===== config.mk =====
export PLATFORM = asap7
export DESIGN_NAME = exmem_reg
export DESIGN_NICKNAME = d
export VERILOG_FILES = /design/src/rtl/exmem_reg.sv
export SDC_FILE = /design/constraint.sdc
export NUM_CORES = 1
export LEC_CHECK = 0
export ABC_AREA = 1
export ABC_CLOCK_PERIOD_IN_PS = 350
export BUFFER_PORTS_ARGS = -buffer_cell BUFx2_ASAP7_75t_R
export CAP_MARGIN = 10
export CORE_MARGIN = 1
export CORE_UTILIZATION = 30
export CORNER = BC
export DETAILED_ROUTE_END_ITERATION = 7
export HOLD_SLACK_MARGIN = 5.0
export PLACE_DENSITY = 0.59
export SKIP_LAST_GASP = 1
export SLEW_MARGIN = 20
export SYNTH_ARGS = -nofsm -noshare
export SYNTH_HDL_FRONTEND = slang
export SYNTH_SLANG_ARGS = --single-unit

===== constraint.sdc =====
# times in ps, capacitances in fF
create_clock -name clk -period 350 [get_ports clk]
set_clock_uncertainty 20 [all_clocks]
set_input_delay 17.5 -clock clk [delete_from_list [all_inputs] [get_ports clk]]
set_output_delay 17.5 -clock clk [all_outputs]
set_load 0.5 [all_outputs]

===== src/rtl/exmem_reg.sv =====
// EX3->MEM pipeline register with branch-redirect pulse and precise overflow exception.
// Latency: 1 cycle, registered outputs only, no combinational input->output path.
// Backpressure: stall holds every field and masks redirect; flush inserts a bubble.
module exmem_reg #(
    parameter int REG_SIZE  = 32,
    parameter int ADDR_SIZE = 32
) (
    input  logic                 clk,
    input  logic                 reset,
    input  logic                 in_valid,
    input  logic [REG_SIZE-1:0]  in_aluresult,
    input  logic                 in_zero,
    input  logic                 in_overflow,
    input  logic [ADDR_SIZE-1:0] in_new_pc,
    input  logic [ADDR_SIZE-1:0] in_pc,
    input  logic [4:0]           in_dst,
    input  logic                 in_regwrite,
    input  logic                 in_memread,
    input  logic                 in_memwrite,
    input  logic                 in_branch,
    input  logic [REG_SIZE-1:0]  in_store_data,
    input  logic                 stall,
    input  logic                 flush,
    input  logic                 exc_ack,
    output logic                 out_valid,
    output logic [REG_SIZE-1:0]  out_aluresult,
    output logic [REG_SIZE-1:0]  out_store_data,
    output logic [4:0]           out_dst,
    output logic                 out_regwrite,
    output logic                 out_memread,
    output logic                 out_memwrite,
    output logic                 redirect,
    output logic [ADDR_SIZE-1:0] redirect_pc,
    output logic                 exc_pending,
    output logic [ADDR_SIZE-1:0] epc
);

    typedef enum logic {S_IDLE = 1'b0, S_PEND = 1'b1} state_t;

    state_t                r_state;
    state_t                w_state_nxt;
    logic                  w_capture;
    logic                  w_eff_valid;
    logic                  w_raise;
    logic                  w_take;
    logic                  w_commit;

    logic                  r_valid;
    logic [REG_SIZE-1:0]   r_aluresult;
    logic [REG_SIZE-1:0]   r_store_data;
    logic [4:0]            r_dst;
    logic                  r_regwrite;
    logic                  r_memread;
    logic                  r_memwrite;
    logic                  r_redirect;
    logic [ADDR_SIZE-1:0]  r_redirect_pc;
    logic [ADDR_SIZE-1:0]  r_epc;

    // A new instruction is only latched when neither flushed nor stalled.
    assign w_capture   = ~flush & ~stall;
    // The ack edge already counts as idle, so an instruction arriving with the ack is kept.
    assign w_eff_valid = in_valid & ((r_state == S_IDLE) | exc_ack);
    assign w_raise     = w_capture & w_eff_valid & in_overflow;
    // Overflow outranks a taken branch: the faulting instruction must not redirect.
    assign w_take      = w_capture & w_eff_valid & in_branch & in_zero & ~in_overflow;
    // Side effects of an overflowing instruction are cancelled.
    assign w_commit    = w_eff_valid & ~in_overflow;

    // Exception FSM next state: a fresh overflow re-arms PEND even on the ack edge.
    always_comb begin
        w_state_nxt = r_state;
        case (r_state)
            S_IDLE: if (w_raise) w_state_nxt = S_PEND;
            S_PEND: begin
                if (w_raise)      w_state_nxt = S_PEND;
                else if (exc_ack) w_state_nxt = S_IDLE;
            end
            default: w_state_nxt = S_IDLE;
        endcase
    end

    // Exception state and EPC register.
    always_ff @(posedge clk) begin
        if (reset) begin
            r_state <= S_IDLE;
            r_epc   <= '0;
        end else begin
            r_state <= w_state_nxt;
            if (w_raise) r_epc <= in_pc;
        end
    end

    // Pipeline payload: reset > flush > stall > capture.
    always_ff @(posedge clk) begin
        if (reset) begin
            r_valid       <= 1'b0;
            r_aluresult   <= '0;
            r_store_data  <= '0;
            r_dst         <= '0;
            r_regwrite    <= 1'b0;
            r_memread     <= 1'b0;
            r_memwrite    <= 1'b0;
            r_redirect    <= 1'b0;
            r_redirect_pc <= '0;
        end else if (flush) begin
            r_valid    <= 1'b0;
            r_regwrite <= 1'b0;
            r_memread  <= 1'b0;
            r_memwrite <= 1'b0;
            r_redirect <= 1'b0;
        end else if (stall) begin
            r_redirect <= 1'b0;
        end else begin
            r_valid      <= w_eff_valid;
            r_aluresult  <= in_aluresult;
            r_store_data <= in_store_data;
            r_dst        <= in_dst;
            r_regwrite   <= in_regwrite & w_commit;
            r_memread    <= in_memread  & w_commit;
            r_memwrite   <= in_memwrite & w_commit;
            r_redirect   <= w_take;
            if (w_take) r_redirect_pc <= in_new_pc;
        end
    end

    assign out_valid      = r_valid;
    assign out_aluresult  = r_aluresult;
    assign out_store_data = r_store_data;
    assign out_dst        = r_dst;
    assign out_regwrite   = r_regwrite;
    assign out_memread    = r_memread;
    assign out_memwrite   = r_memwrite;
    assign redirect       = r_redirect;
    assign redirect_pc    = r_redirect_pc;
    assign exc_pending    = (r_state == S_PEND);
    assign epc            = r_epc;

endmodule


== Word-level counts from Yosys, hierarchy flattened ==
Cells that the tools add are included.
Word-level totals
  register bits: 139
  input bits: 145
  logic and storage cells: 35
Operators by class
  mux-type cells: 4
  bitwise gates (word level): 16
  reductions and logical operators: 4
Operators with widths (count)
  1-bit AND: 11
  1-bit inverter: 4
  1-bit 2-to-1 mux: 3
  3-bit AND reduction: 1
  3-bit OR reduction: 1
  1-bit case mux with 2 select lines: 1
  2-bit AND reduction: 1
  2-bit OR reduction: 1
  1-bit bitwise OR: 1

== Longest topological paths before layout ==
Gate-level depths: netlist of run 1.
  depth after elaboration: 8
  mapped depth: 7

== Worst setup path before layout of run 1 ==
No wires, ideal clock.
  kind: register to register
  start: register r_state, in the netlist exc_pending
  end: register r_redirect_pc[10], in the netlist redirect_pc[10]
  arrival: 136.6 ps
  path slack: 181.7 ps
  cell stages (with the launch flop): 7
  path buffers: 2
  clock period less this slack: 168.3 ps
  cell sequence: DFFHQNx1 OAI21x1 NOR2x2 BUFx6f BUFx6f NAND3x1 AOI21x1
On the way
  longest elaborated chain between the ends: 8
Ends and longest elaborated chain
  start: declaration: line 40  | state_t r_state;
  start signal: assignment: line 88  | r_state <= w_state_nxt;
  1-bit inverter
  1-bit bitwise OR: line 62  | assign w_eff_valid = in_valid & ((r_state == S_IDLE) | exc_ack);
  1-bit AND: line 62
  1-bit AND (4 in a row): line 65  | assign w_take = w_capture & w_eff_valid & in_branch & in_zero & ~in_overflow;
  3-bit AND reduction (no line)
  end signal: assignment: line 122  | if (w_take) r_redirect_pc <= in_new_pc;
  end: declaration: line 56  | logic [ADDR_SIZE-1:0] r_redirect_pc;
No other way between the ends.
A chain may end at the register's enable or synchronous reset.

== Worst setup path after layout of run 1 ==
  start: register r_state, in the netlist exc_pending
  end: register r_redirect_pc[16], in the netlist redirect_pc[16]
The elaborated chain is that of the path after synthesis.

==> results.toml, run 1 <==
[outcome]
status = "finished, violations left"
violations = "negative hold slack"

[clocking]
post_cts_resized = 0
hold_buffers = 220
cts_setup_buffers = 0
cts_tree = "built"
numCtsBuffers = 17
cts_root_buf = "BUFx4"
htreeDepth = 4
clk_latency_ps = 62
clk_path_buf_depth = 2
clock_sinks = 139
clkTransAtPathRegs_ps = 13

[setup_path]
worstPathRequired_ps = 386
cp-end-kind = "flop"
arrival_ps = 292
path_class = "reg -> reg"
cp-start-kind = "flop"
crit_fanout = 21

[final_layout]
num-nets-final = 1583
drive_above_1_share_pct = 66.0
antenna_cells = 0
area_growth_pct = 66.4
layoutNonFillerInstCount = 1580

[global_routing]
grt-ovfl-total = 0
grt_first_pass_wirelength_um = 3950
grt_pass1_vias = 8007
grt_usage_pct = 8.05
grt_max_degree = 71

[die]
core_area_um2 = 309
start_util_pct = 30.3
ios = 284
fp-row-count = 65
die_h_um = 19.7
dieArea_um2 = 386
die_w_um = 19.7

[sta]
slew_viol_final = 0
clock.fmax_ghz = 3.92
rsz0062_at_grt = "false"
finalHoldViolCount = 92
hold_slack_ps = -29.1
finalCriticalPeriod_ps = 255
min_period_over_period_pct = 72.9
max_slew_margin_pct = 25.8
setup_viol = 0
tns_ps = 0
tightest_slew_ps = 238

[drt]
drt_pass1_iterations = 4
vias = 9093
drc = 0
wl_um = 2740
drtIter0Drc = 124
vias_per_cell = 5.76
wl_per_cell_um = 1.73
drtAntennaViolNets = 0

[synthesis]
avgSynthCellArea_um2 = 0.135
synth-seq-cells = 139
yosysWarnings = 1
synth_cell_types = 18
synth_nets = 840
ys_seq_area_share_pct = 43.3
syn_inst = 695
syn_area_um2 = 93.6

[placed_design]
dpl.hpwl_um = 1720
place.gp.congestion = 0.548
numPlacedInstances = 1065
port_buffers = 283

[power]
vdd_ir_drop_max_mv = 3.17
p_switching_uw = 383
clkPwrFrac_pct = 42.2
p_int_mw = 1.25
comb_power_share_pct = 18.8
seq_power_share_pct = 39.0
leakage_nw = 102
switching_share_pct = 23.4
power_density_nw_per_um2 = 10500

[min_path]
hp-class = "in -> reg"

[job]
maxCapViolCount = 0
[sequential cells by signal, summed over array words and instances (netlist names)]
signal	flops
out_store_data	32
out_memread	1
epc	32
out_memwrite	1
out_valid	1
out_aluresult	32
redirect	1
out_dst	5
redirect_pc	32
out_regwrite	1
exc_pending	1
[worst max-delay path, cell delays in order, from the launching register on]
cell	delay [ps]
DFFHQNx1	43
OAI21x1	12
BUFx2	20
NOR2x2	37
BUFx6f	36
NAND3x1	17
BUFx2	19
AOI21x1	7
BUFx2	20
[cells by family (layout without fill, tap and decap cells)]
family | after synthesis | count (layout) | synth area share (%)
buffers and inverters | 203 | 958 | 11.9
AOI/OAI and AO/OA | 277 | 277 | 32.3
and+or+nand+nor | 76 | 76 | 12.5
DFF | 139 | 139 | 43.3
[worst paths after layout]
| path | start | end | slack (ps) | cells after the start |
|---|---|---|---|---|
| max reg2reg | exc_pending | redirect_pc[16] | 95 | 8 |
| min | stall | out_memread | -29 | 4 |
| min reg2reg | redirect_pc[14] | redirect_pc[14] | 36 | 4 |
| max | exc_pending | redirect_pc[16] | 95 | 8 |
[area by class of cell]
cell class,count,area [um^2]
well taps,130,3.79
clock buffers,29,5.61
fillers,1496,153
repair buffers,779,57.2
inverters,148,6.53
multi-input cells,353,41.9
clock inverters,2,0.146
flip-flops and latches,139,40.5
[cell usage after synthesis]
cell / count / area share, %
AND3x1: 1 / 0.094
AO21x1: 4 / 0.37
AOI21x1: 70 / 8.7
BUFx2: 44 / 3.4
BUFx3: 3 / 0.28
BUFx6f: 8 / 1.2
DFFHQNx1: 139 / 43
INVx1: 145 / 6.8
INVx2: 3 / 0.19
NAND2x1: 5 / 0.47
NAND2x2: 1 / 0.16
NAND3x1: 64 / 11
NOR2x1: 1 / 0.094
NOR2x2: 2 / 0.31
NOR3x2: 1 / 0.31
OA21x2: 138 / 15
OAI21x1: 65 / 8.1
OR2x2: 1 / 0.094
[metrics by stage]
stage	instance area (um^2)	power (mW)	setup WS, ps	hold slack, ps	util [%]
after global routing	156	1.67	89.0	-32.4	50.4
after floorplan	93.6	0.786	182	0.803	-
after global placement	115	0.863	126	14.5	37.1
after detailed placement	115	0.864	127	14.6	37.1
after CTS	136	1.60	120	-50.7	44.2
final	156	1.64	94.8	-29.1	50.4
[cells in the final DEF (no fill, tap or decap), types with 2 or more instances in the layout]
master | synthesis | layout
NAND2x1 | 5 | 5
NOR2x2 | 2 | 2
INVx1 | 145 | 144
BUFx6f | 8 | 4
INVx2 | 3 | 4
BUFx2 | 44 | 771
BUFx3 | 3 | 8
AO21x1 | 4 | 4
INVx3 | 0 | 2
AOI21x1 | 70 | 70
NAND3x1 | 64 | 64
DFFHQNx1 | 139 | 139
BUFx10 | 0 | 16
BUFx12 | 0 | 6
OA21x2 | 138 | 138
OAI21x1 | 65 | 65
[power groups by stage]
stage	Combinational, mW	Clock [mW]	Sequential, mW
3_5_place_dp	0.209	0	0.655
3_3_place_gp	0.209	0	0.655
2_1_floorplan	0.132	0	0.654
5_1_grt	0.321	0.716	0.638
6_report	0.307	0.690	0.637
4_1_cts	0.266	0.698	0.637
[routing by layer]
layer	GRT usage [%]	wire length (um)	share of wire (%)
M6	0	0	0
M2	15.7	935	34
M3	16.1	1390	51
M5	4.26	193	7.0
M4	3.44	219	8.0
M7	0	0	0
(Power assumes the default switching activity.)
==> inputs of run 2 (changes only) <==
--- a/config.mk
+++ b/config.mk
@@ -6,7 +6,7 @@
 export NUM_CORES = 1
 export LEC_CHECK = 0
 export ABC_AREA = 1
-export ABC_CLOCK_PERIOD_IN_PS = 350
+export ABC_CLOCK_PERIOD_IN_PS = 210
 export BUFFER_PORTS_ARGS = -buffer_cell BUFx2_ASAP7_75t_R
 export CAP_MARGIN = 10
 export CORE_MARGIN = 1
@@ -14,7 +14,7 @@
 export CORNER = BC
 export DETAILED_ROUTE_END_ITERATION = 7
 export HOLD_SLACK_MARGIN = 5.0
-export PLACE_DENSITY = 0.59
+export PLACE_DENSITY = 0.61
 export SKIP_LAST_GASP = 1
 export SLEW_MARGIN = 20
 export SYNTH_ARGS = -nofsm -noshare
==> constraint.sdc (replaced) <==
# times in ps, capacitances in fF
create_clock -name clk -period 210 [get_ports clk]
set_clock_uncertainty 20 [all_clocks]
set_input_delay 10.5 -clock clk [delete_from_list [all_inputs] [get_ports clk]]
set_output_delay 10.5 -clock clk [all_outputs]
set_load 0.5 [all_outputs]
==> run 2 against run 1 <==
Against the previous run:
- the flow still finishes with violations (negative hold slack)
- register-to-register slack worse by 81 ps
- power is 77% higher
- sequential share of layout area is 0.51 points lower
- final area is 2.0% higher
- critical endpoint is now out_memwrite
- sequential power is 66% higher
- clock power is 83% higher
- count of clock-buffer cells in the layout is 5 lower
==> results.toml, run 2 (synthesized netlist as in run 1, its figures left out) <==
[die]
start_util_pct = 30.3
die_h_um = 19.7
dieArea_um2 = 386
die_w_um = 19.7
fp-row-count = 65
core_area_um2 = 309
ios = 284

[setup_path]
cp-end-kind = "flop"
crit_top_cell = "BUFx2"
slowest_stage = "DFFHQNx1"
arrival_ps = 233
reg2regPathDepth = 9
rr_endpoint = "out_memwrite"
rrSetupSlack_ps = 14
r2r_start = "exc_pending"
path_cells = "OAI21x1, BUFx2, NOR2x1, NAND2x1, BUFx2, AOI21x1, BUFx2, BUFx2, BUFx2"
worstPathRequired_ps = 247
cp-start-kind = "flop"
crit_fanout = 3
critPathMaxStageDelay_ps = 44
path_class = "reg -> reg"

[sta]
clock.fmax_ghz = 5.10
finalHoldViolCount = 96
tns_ps = 0
max_slew_margin_pct = 64.7
finalCriticalPeriod_ps = 196
slew_viol_final = 0
tightest_slew_ps = 113
hold_slack_ps = -30.7
setup_viol = 0
rsz0062_at_grt = "false"
min_period_over_period_pct = 93.4

[clocking]
clk_latency_ps = 63
cts_tree = "built"
cts_setup_buffers = 0
numCtsBuffers = 17
post_cts_resized = 0
cts_root_buf = "BUFx4"
clk_path_buf_depth = 2
htreeDepth = 4
clkTransAtPathRegs_ps = 13
hold_buffers = 223
clock_sinks = 139

[global_routing]
grt_first_pass_wirelength_um = 3960
grt_max_degree = 47
grt_usage_pct = 8.06
grt-ovfl-total = 0
grt_pass1_vias = 8102

[job]
maxCapViolCount = 0

[final_layout]
mostFrequentLayoutCells = "BUFx2, INVx1, DFFHQNx1"
n_fill_cell = 1364
final_core_util_pct = 51.4
antenna_cells = 0
ff_latch_area_um2 = 40.5
area_growth_pct = 69.7
num-nets-final = 1605
final_common_cell = "BUFx2"
multi_input_area_um2 = 41.9
drive_above_1_share_pct = 66.5

[drt]
wl_per_cell_um = 1.83
drtIter0Drc = 96
drtAntennaViolNets = 0
vias = 9395
vias_per_cell = 5.86
drt_pass1_iterations = 3
drc = 0
wl_um = 2930

[power]
seq_power_share_pct = 36.7
p_int_mw = 2.18
leakage_nw = 99.9
clkPwrFrac_pct = 43.7
vdd_ir_drop_max_mv = 10.1
p_total_mw = 2.89
comb_power_share_pct = 19.6
power_density_nw_per_um2 = 18200
switching_share_pct = 24.5
p_switching_uw = 708

[min_path]
min_to = "epc[11]"
holdPathStages = 5
hp-start = "in_pc[11]"
hp-class = "in -> reg"

[placed_design]
port_buffers = 283
dpl.hpwl_um = 1780
place.gp.congestion = 0.544

[outcome]
violations = "negative hold slack"
status = "finished, violations left"
run 2: changes by cell type in the layout (fill, tap and decap cells not counted), moves of 3 or more:
cell,delta
BUFx2,+5
INVx6,+3
BUFx24,+4
BUFx3,+7
BUFx12,-6
BUFx6f,+7
run 2: power by group through the flow:
stage	sequential, mW	combinational [mW]	clock [mW]
global placement	1.09	0.354	0
finish	1.06	0.566	1.26
floorplan	1.09	0.219	0
CTS	1.06	0.451	1.28
detailed placement	1.09	0.355	0
global route	1.06	0.587	1.31
run 2: per-layer routing:
layer | wire length [um] | track usage, % | vias up | share of wire [%]
M1 | - | - | 3764 | -
M2 | 961 | 15.6 | 4875 | 33
M3 | 1540 | 17.0 | 538 | 53
M4 | 223 | 2.96 | 218 | 7.6
M5 | 204 | 3.72 | 0 | 7.0
M6 | 0 | 0 | 0 | 0
M7 | 0 | 0 | - | 0
run 2: critical path: cells and delay by family, from the launching register on:
kind / cells / cell delay [ps]
and+or+nand+nor: 2 / 30
buffers and inverters: 5 / 76
DFF: 1 / 44
AOI/OAI and AO/OA: 2 / 19
run 2: metrics by stage:
step | std cells | hold slack (ps) | setup slack, ps | cell area [um^2]
after floorplan | 695 | -6.20 | 41.7 | 93.6
after global placement | 1079 | 7.57 | 34.4 | 116
after detailed placement | 1079 | 7.68 | 31.4 | 116
after CTS | 1333 | -58.3 | 30.4 | 139
after global routing | 1602 | -34.2 | 8.52 | 159
final | 1602 | -30.7 | 13.8 | 159
run 2: worst max path at each step:
stage	start	end	cells after the start
after detailed placement	exc_pending	redirect_pc[26]	5
final	exc_pending	out_memwrite	9
after floorplan	exc_pending	redirect_pc[10]	6
after CTS	exc_pending	redirect_pc[12]	6
after global placement	exc_pending	redirect_pc[28]	5
after global routing	exc_pending	out_memwrite	9
run 2: area by class of cell:
type | instances | area share [%]
Sequential cell | 139 | 25.5
Inverter | 148 | 4.11
Multi-Input combinational cell | 353 | 26.4
Timing Repair Buffer | 801 | 37.4
Clock buffer | 24 | 3.62
Clock inverter | 7 | 0.560
Tap cell | 130 | 2.39
==> inputs of run 3 (changes only) <==
--- a/config.mk
+++ b/config.mk
@@ -10,11 +10,11 @@
 export BUFFER_PORTS_ARGS = -buffer_cell BUFx2_ASAP7_75t_R
 export CAP_MARGIN = 10
 export CORE_MARGIN = 1
-export CORE_UTILIZATION = 30
+export CORE_UTILIZATION = 43
 export CORNER = BC
 export DETAILED_ROUTE_END_ITERATION = 7
 export HOLD_SLACK_MARGIN = 5.0
-export PLACE_DENSITY = 0.61
+export PLACE_DENSITY = 0.8
 export SKIP_LAST_GASP = 1
 export SLEW_MARGIN = 20
 export SYNTH_ARGS = -nofsm -noshare
==> run 3 against run 2 <==
Against the previous run:
- the run still ends with negative hold slack unresolved
- critical path depth down 1
- register-to-register slack worse by 4 ps
- die area down 27%
- largest cell class unchanged
- fmax down 1.9%
- critical path type unchanged
- hold slack worse by 4.5 ps
- sequential power about the same
- worst setup slack lost 3.9 ps
- final area decreased by 1.2%
- global-route usage up 2.8 points
==> results.toml, run 3 (synthesized netlist as in run 1, its figures left out) <==
[outcome]
status = "finished, violations left"
violations = "negative hold slack"

[sta]
finalCriticalPeriod_ps = 200
tightest_slew_ps = 160
clock.fmax_ghz = 5.00
min_period_over_period_pct = 95.3
finalWorstSetupSlack_ps = 9.92
slew_viol_final = 0
max_slew_margin_pct = 50.0
setup_viol = 0
tns_ps = 0
hold_slack_ps = -35.3
finalHoldViolCount = 103
rsz0062_at_grt = "false"

[global_routing]
grt_first_pass_wirelength_um = 3940
grt_pass1_vias = 8171
grt_max_degree = 70
grt_usage_pct = 10.9
grt-ovfl-total = 0

[final_layout]
layoutNonFillerInstCount = 1569
area_growth_pct = 67.6
antenna_cells = 0
final_common_cell = "BUFx2"
mostFrequentLayoutCells = "BUFx2, INVx1, DFFHQNx1"
design_area_um2 = 157
n_fill_cell = 806
drive_above_1_share_pct = 66.3
multi_input_area_um2 = 41.9
num-nets-final = 1594
ff_latch_area_um2 = 40.5
final_core_util_pct = 73.2

[setup_path]
crit_fanout = 7
slowest_stage = "DFFHQNx1"
cp-end-kind = "flop"
path_cells = "OAI21x1, BUFx2, NOR2x2, BUFx3, NAND3x1, BUFx2, AOI21x1, BUFx2"
cp-start-kind = "flop"
critPathMaxStageDelay_ps = 43
arrival_ps = 235
crit_top_cell = "BUFx2"
crit_buf_inv = 4
path_delay_family = "buffers and inverters"
worstPathRequired_ps = 245
path_class = "reg -> reg"

[clocking]
cts_root_buf = "BUFx4"
htreeDepth = 4
clkTransAtPathRegs_ps = 13
post_cts_resized = 0
clock_sinks = 139
numCtsBuffers = 17
hold_buffers = 219
cts_tree = "built"
cts_setup_buffers = 0
clk_latency_ps = 62
clk_path_buf_depth = 2

[power]
p_total_mw = 2.75
leakage_nw = 99.8
vdd_ir_drop_max_mv = 8.92
power_density_nw_per_um2 = 17600

[drt]
vias_per_cell = 6.23
wl_per_cell_um = 2.01
drtAntennaViolNets = 0
vias = 9781
drc = 0
wl_um = 3150
drt_pass1_iterations = 3
drtIter0Drc = 155

[die]
ios = 284
dieArea_um2 = 281
fp-row-count = 54
die_w_um = 16.8
start_util_pct = 43.7
core_area_um2 = 214
die_h_um = 16.8

[placed_design]
place_ws_ps = 25.9
numPlacedInstances = 1057
port_buffers = 283
place.gp.congestion = 0.564
dpl.hpwl_um = 1640
placed_cell_area_um2 = 116

[min_path]
hp-class = "in -> reg"

[job]
maxCapViolCount = 0
-- run 3: changes by cell type in the layout (fill, tap and decap cells not counted), moves of 3 or more --
cell / previous run / this run
INVx5: 0 / 3
BUFx24: 5 / 2
BUFx2: 776 / 764
BUFx3: 15 / 10
BUFx6f: 11 / 16
-- run 3: cell type report --
class	instances	share of cell area (%)
timing repair buffer	790	37.6
multi-input combinational	353	26.7
sequential	139	25.8
inverter	148	4.17
clock buffer	21	3.00
tap	108	2.01
clock inverter	10	0.707
-- run 3: worst register-to-register path, stage by stage (launching register included) --
cell and delay, ps:
DFFHQNx1 43, OAI21x1 13, BUFx2 21, NOR2x2 18
BUFx3 26, NAND3x1 10, BUFx2 17, AOI21x1 7
BUFx2 18
-- run 3: power by group --
part | switching (mW) | total (mW) | leakage [nW] | internal, mW
Sequential | 0.0139 | 1.06 | 22.7 | 1.05
Clock | 0.454 | 1.12 | 5.26 | 0.670
Combinational | 0.243 | 0.566 | 71.9 | 0.323
Total | 0.711 | 2.75 | 99.8 | 2.04
-- run 3: worst paths after layout --
| path | start | end | slack (ps) | cells after the start |
|---|---|---|---|---|
| setup / recovery | exc_pending | epc[27] | 10 | 8 |
| hold / removal | reset | epc[14] | -35 | 3 |
| setup reg to reg | exc_pending | epc[27] | 10 | 8 |
| hold reg to reg | epc[29] | epc[29] | 24 | 3 |
-- run 3: per-layer routing --
layer | routed length [um] | global-route usage (%)
M7 | 0 | 0
M6 | 0 | 0
M5 | 235 | 4.32
M4 | 289 | 4.14
M3 | 1690 | 23.7
M2 | 931 | 20.9
